**src/rtl/arf132b256e1r1w0cbbehcaa4acw_rd_ctl.sv**
```systemverilog
// Read-side controller for the 132b x 256 1R1W array: request -> array read -> credit-guarded response FIFO.
// Response appears RD_LAT+1 cycles after accept; requests stall when in-flight reads plus FIFO occupancy reach FIFO_DEPTH.
module arf132b256e1r1w0cbbehcaa4acw_rd_ctl #(
  parameter int DATA_W     = 132,
  parameter int ADDR_W     = 8,
  parameter int RD_LAT     = 1,
  parameter int FIFO_DEPTH = 4
) (
  input  logic              clk,
  input  logic              rst,
  input  logic              rd_req_vld,
  output logic              rd_req_rdy,
  input  logic [ADDR_W-1:0] rd_req_adr,
  output logic              arr_rd_en,
  output logic [ADDR_W-1:0] arr_rd_adr,
  input  logic [DATA_W-1:0] arr_rd_dat,
  output logic              arr_rd_clken,
  output logic              rd_rsp_vld,
  input  logic              rd_rsp_rdy,
  output logic [DATA_W-1:0] rd_rsp_dat,
  output logic              ovf_err
);

  localparam int PTR_W = $clog2(FIFO_DEPTH);
  localparam int CRD_W = $clog2(FIFO_DEPTH + 1);

  logic [CRD_W-1:0]  credits;
  logic [RD_LAT-1:0] lat_pipe;
  logic [DATA_W-1:0] mem [FIFO_DEPTH];
  logic [PTR_W:0]    wr_ptr;
  logic [PTR_W:0]    rd_ptr;
  logic              acc;
  logic              push;
  logic              pop;
  logic              empty;
  logic              full;

  // Ready depends only on registered credits, so a pop is seen one cycle later.
  assign rd_req_rdy   = ~rst & (credits < CRD_W'(FIFO_DEPTH));
  assign acc          = rd_req_vld & rd_req_rdy;
  assign arr_rd_en    = acc;
  assign arr_rd_adr   = rd_req_adr;
  assign arr_rd_clken = rd_req_vld | (|lat_pipe);

  assign push  = lat_pipe[RD_LAT-1];
  assign empty = (wr_ptr == rd_ptr);
  assign full  = (wr_ptr[PTR_W] != rd_ptr[PTR_W]) &&
                 (wr_ptr[PTR_W-1:0] == rd_ptr[PTR_W-1:0]);
  assign pop   = rd_rsp_rdy & ~empty;

  assign rd_rsp_vld = ~empty;
  assign rd_rsp_dat = mem[rd_ptr[PTR_W-1:0]];

  generate
    if (RD_LAT == 1) begin : g_lat1
      always_ff @(posedge clk) begin
        if (rst) lat_pipe <= '0;
        else     lat_pipe <= acc;
      end
    end else begin : g_latn
      always_ff @(posedge clk) begin
        if (rst) lat_pipe <= '0;
        else     lat_pipe <= {lat_pipe[RD_LAT-2:0], acc};
      end
    end
  endgenerate

  always_ff @(posedge clk) begin
    if (rst) begin
      credits <= '0;
    end else if (acc && !pop) begin
      credits <= credits + CRD_W'(1);
    end else if (!acc && pop) begin
      credits <= credits - CRD_W'(1);
    end
  end

  // A pop in the same cycle frees the head slot, so a push into a full FIFO is legal then.
  always_ff @(posedge clk) begin
    if (rst) begin
      wr_ptr  <= '0;
      rd_ptr  <= '0;
      ovf_err <= 1'b0;
      for (int i = 0; i < FIFO_DEPTH; i++) mem[i] <= '0;
    end else begin
      if (push && (!full || pop)) begin
        mem[wr_ptr[PTR_W-1:0]] <= arr_rd_dat;
        wr_ptr                 <= wr_ptr + 1'b1;
      end
      if (pop) rd_ptr <= rd_ptr + 1'b1;
      if (push && full && !pop) ovf_err <= 1'b1;
    end
  end

  a_no_overflow: assert property (@(posedge clk) disable iff (rst) !(push && full && !pop));

endmodule

```
**config.mk**
```make
export PLATFORM = ihp-sg13g2
export DESIGN_NAME = arf132b256e1r1w0cbbehcaa4acw_rd_ctl
export DESIGN_NICKNAME = d
export VERILOG_FILES = /design/src/rtl/arf132b256e1r1w0cbbehcaa4acw_rd_ctl.sv
export SDC_FILE = /design/constraint.sdc
export NUM_CORES = 1
export LEC_CHECK = 0
export BUFFER_PORTS_ARGS = -buffer_cell sg13g2_buf_2
export CAP_MARGIN = 20
export CELL_PAD_IN_SITES_DETAIL_PLACEMENT = 0
export CELL_PAD_IN_SITES_GLOBAL_PLACEMENT = 1
export CORE_MARGIN = 30
export CORE_UTILIZATION = 53
export DETAILED_ROUTE_END_ITERATION = 12
export GPL_TIMING_DRIVEN = 0
export PLACE_DENSITY_LB_ADDON = 0.25
export SLEW_MARGIN = 20
export SYNTH_ARGS = -nofsm -noshare
export SYNTH_HDL_FRONTEND = slang
export SYNTH_SLANG_ARGS = --single-unit
```
**constraint.sdc**
```tcl
create_clock -name clk -period 3 [get_ports clk]
set_input_delay 0.45 -clock clk [delete_from_list [all_inputs] [get_ports clk]]
set_output_delay 0.45 -clock clk [all_outputs]
set_load 0.01 [all_outputs]
```
# After elaboration in Yosys (flattened, before gate mapping)
# Memory sizes are Yosys's and may differ from the RTL's. A register that Yosys moved wholly into a read port is not among the register bits.
# Index checks and enable logic that the tools add are counted.
# totals
inputBits	144
n_memories	1
ram_bits	528
output_inout_bits	145
ff_bits	11
# op_classes
bitwise	6
muxes	12
add_sub_neg	4
order_cmp	1
n_eq_ne	3
n_reduce_logical	12
# mem_list
memory	words	word_bits	read_ports	rd_ports_with_merged_regs	write_ports	line	text
mem	4	132	1	1	4	29	logic [DATA_W-1:0] mem [FIFO_DEPTH];
# ops
operator	n
132-bit 2-to-1 mux	1
132-bit OR reduction	1
3-bit by 1-bit adder with 3-bit output (second input constant)	3
1-bit logical AND	6
1-bit 2-to-1 mux	6
2-bit 2-to-1 mux	3
3-bit 2-to-1 mux	2
1-bit AND	3
3-bit == test	1
1-bit zero test	3
3-bit < comparator (second input constant)	1
3-bit by 1-bit subtractor with 3-bit output (second input constant)	1
2-bit == test	1
1-bit NOT	2
2-bit nonzero test	1
1-bit logical OR	1
1-bit != test	1
1-bit OR	1

# Longest topological paths before layout
# logic_depth
word_depth	10
depth_mapped	10

# Worst setup path after synthesis
# Ideal clock, no wire load.
# synth_timing
kind	in2reg
from	input rd_rsp_rdy
to	memory mem[3][21]
path_buffers	5
path_stages	10
setup_slack_ns	1.589
t_arrival_ns	1.285
cell_sequence	buf_2 > inv_1 > and4_1 > buf_8 > nor4_2 > or2_1 > buf_8 > buf_16 > buf_16 > o21ai_1
# synth_lines
item	line	text
start: declaration	19	input logic rd_rsp_rdy,
end: declaration	29	

==> impl_metrics.ini <==
[run_status]
violations = max-fanout violations
outcome = finished, violations left

[sta]
maxSlewViolCount = 0
min_period_ns = 2.59
rsz0062_at_grt = false
skew_ns = 0.00548
tightest_slew_ns = 0.738
finalCritPeriodShare_pct = 86.3
hold_slack_ns = 0.290
setup_slack_ns = 0.411
hold_viol = 0
setup_violations = 0
tns_ns = 0
fmax_mhz = 386
drv_fanout = 1
slew_headroom_pct = 70.6

[worst_setup_path]
required_ns = 2.55
critPathMaxFanout = 8
cp-end-kind = output port
cp-start-kind = register
crit_type = reg -> out
crit_arrival_ns = 2.14

[placed_design]
place.gp.congestion = 0.561
portBuffers = 278
place_inst = 3371
placed_area_um2 = 55600
dp_slack_ns = 0.468
dpl.hpwl_um = 88300

[synth]
synth_cell_types = 31
yosys_warnings = 1
synth_area_leader_cell = dfrbpq_1
syn_area_per_cell_um2 = 20.1
yosysSeqAreaShare_pct = 55.3
synthCells = 2383
synth_area_um2 = 47900
yosysTopAreaCellShare_pct = 55.3
yosys-top-cells-area = dfrbpq_1 (55%), mux4_1 (10%), o21ai_1 (7.5%)
ys_ff_latch = 541

[final_layout]
nFillCells = 4171
drive_above_1_share_pct = 14.9
fin_area_um2 = 60000
area_delta_synth_final_pct = 25.2
instances_no_fill = 3469
fin_nets = 3602
antennaDiodeCount = 0
fin_util_pct = 66.9

[route]
drtPass1Iterations = 5
dr.first_iter.drc_count = 953
totalWireLength_um = 114000
routed_via_density = 5.70
avgRoutedWirePerCell_um = 32.9
drc = 0
vias = 19800
drtAntennaViolNets = 0

[worst_hold_path]
hold_class = in -> reg

[power_and_ir_drop]
finalPower_mw = 19.4
comb_power_share_pct = 11.5
p_int_mw = 16.1
power_density_nw_per_um2 = 323
cellLeakagePower_nw = 2280
power_switching_mw = 3.27
vdd_drop_max_v = 0.0117
seqPwrFrac_pct = 52.4
clockPowerShare_pct = 36.1
switching_share_pct = 16.9

[global_route]
first_global_vias = 21000
grt_overflow_total = 0
grt_max_degree = 17
grt_usage_pct = 11.2
grt_pass1_wl_um = 167000
antenna_found_initial = 0

[floorplanning]
io_pins = 289
start_util_pct = 53.4
coreArea_um2 = 89700
die-area_um2 = 130000
tap_cells = 0
dieWidth_um = 361
rows = 79
fp.dieH_um = 361

[clocking]
clock_sinks = 541
cts_root_buf = buf_16
cts_buffers = 85
cts.htree.levels = 4
cts_tree = done
holdBufCountCts = 0
cts_resized = 0
cts_buffer_depth = 3
clk_latency_ns = 0.34
cts_setup_buffers = 0
cts.clk_slew.worst_paths_ns = 0.02

[run]
cap_violations = 0
## placed cells by master, fill, tap and decap left out, drive strengths merged
cell type  count
buf          744
dfrbpq       541
tiehi        541
nand2        398
o21ai        397
nand2b       265
inv          138
and2         133
mux4         132
a21o         132
nor2          13
xnor2          8
a21oi          5
nor4           4
xor2           3
or2            3
nor3           3
nand3b         2
a22oi          2
and4           1
nor2b          1
mux2           1
nand3          1
nand4          1
## cell families after synthesis
group           after synthesis  synth area share [%]
compound gates              536                  11.2
xor+xnor                     11                 0.333
buf+inv                     336                  8.47
flops                       541                  55.3
mux                         133                  10.5
other cells                   1                0.0151
simple gates                825                  14.2
## cell usage after synthesis (all sizes together)
| cell type | n |
|---|---|
| o21ai | 397 |
| nor2b | 1 |
| nand2 | 398 |
| a21o | 132 |
| a21oi | 5 |
| inv | 138 |
| or2 | 3 |
| dfrbpq | 541 |
| buf | 198 |
| nor4 | 4 |
| xor2 | 3 |
| a22oi | 2 |
| and4 | 1 |
| mux4 | 132 |
| nand2b | 265 |
| nor3 | 3 |
| nand3 | 1 |
| and2 | 133 |
| nor2 | 13 |
| nand3b | 2 |
| tiehi | 1 |
| nand4 | 1 |
| mux2 | 1 |
| xnor2 | 8 |
## area by class of cell
| class | instances | area [um^2] | area share (%) |
|---|---|---|---|
| repair buffers | 448 | 3760 | 6.26 |
| plain buffers | 198 | 3310 | 5.51 |
| multi-input cells | 1505 | 17400 | 28.9 |
| flip-flops and latches | 541 | 26500 | 44.1 |
| tie cells | 541 | 3930 | 6.54 |
| clock buffers | 98 | 4420 | 7.37 |
| inverters | 138 | 751 | 1.25 |
## power groups by stage
stage          clock network [mW]  registers (mW)  logic, mW
3_3_place_gp                    0            10.2       2.12
2_1_floorplan                   0            10.2       1.59
5_1_grt                      7.29            10.2       2.35
4_1_cts                      7.02            10.1       2.22
3_5_place_dp                    0            10.2       2.21
6_report                     7.00            10.1       2.23
## worst max-delay path, stage by stage, from the launching register on
cell and delay, ns:
dfrbpq_1 0.17, buf_2 0.21, buf_1 0.31, buf_2 0.19, buf_1 0.39, mux4_1 0.40, buf_2 0.13
## sequential cells by signal, indices dropped and copies added, names as in the netlist, named ones only
signal / count
ovf_err: 1
rd_ptr: 3
credits: 3
wr_ptr: 3
mem: 528
lat_pipe: 1
## routing by layer
metal | routed length [um] | part of all wire (%) | vias to the layer above | global-route usage [%]
Metal1 | - | - | 10200 | -
Metal2 | 57400 | 50 | 9132 | 26.4
Metal3 | 53800 | 47 | 452 | 19.0
Metal4 | 3020 | 2.6 | 5 | 0.115
Metal5 | 52 | 0.046 | - | 0
## worst paths after layout
path / start / endpoint / slack (ns) / cells after the start
worst max register to register: wr_ptr[1] / mem[3][82] / 0.69 / 12
worst min register to register: mem[3][116] / mem[3][116] / 0.29 / 2
worst min-delay path: arr_rd_dat[113] / mem[0][113] / 0.29 / 3
worst max-delay path: register / rd_rsp_dat[124] / 0.41 / 6
Note: power is estimated with default switching activity, not from simulation.
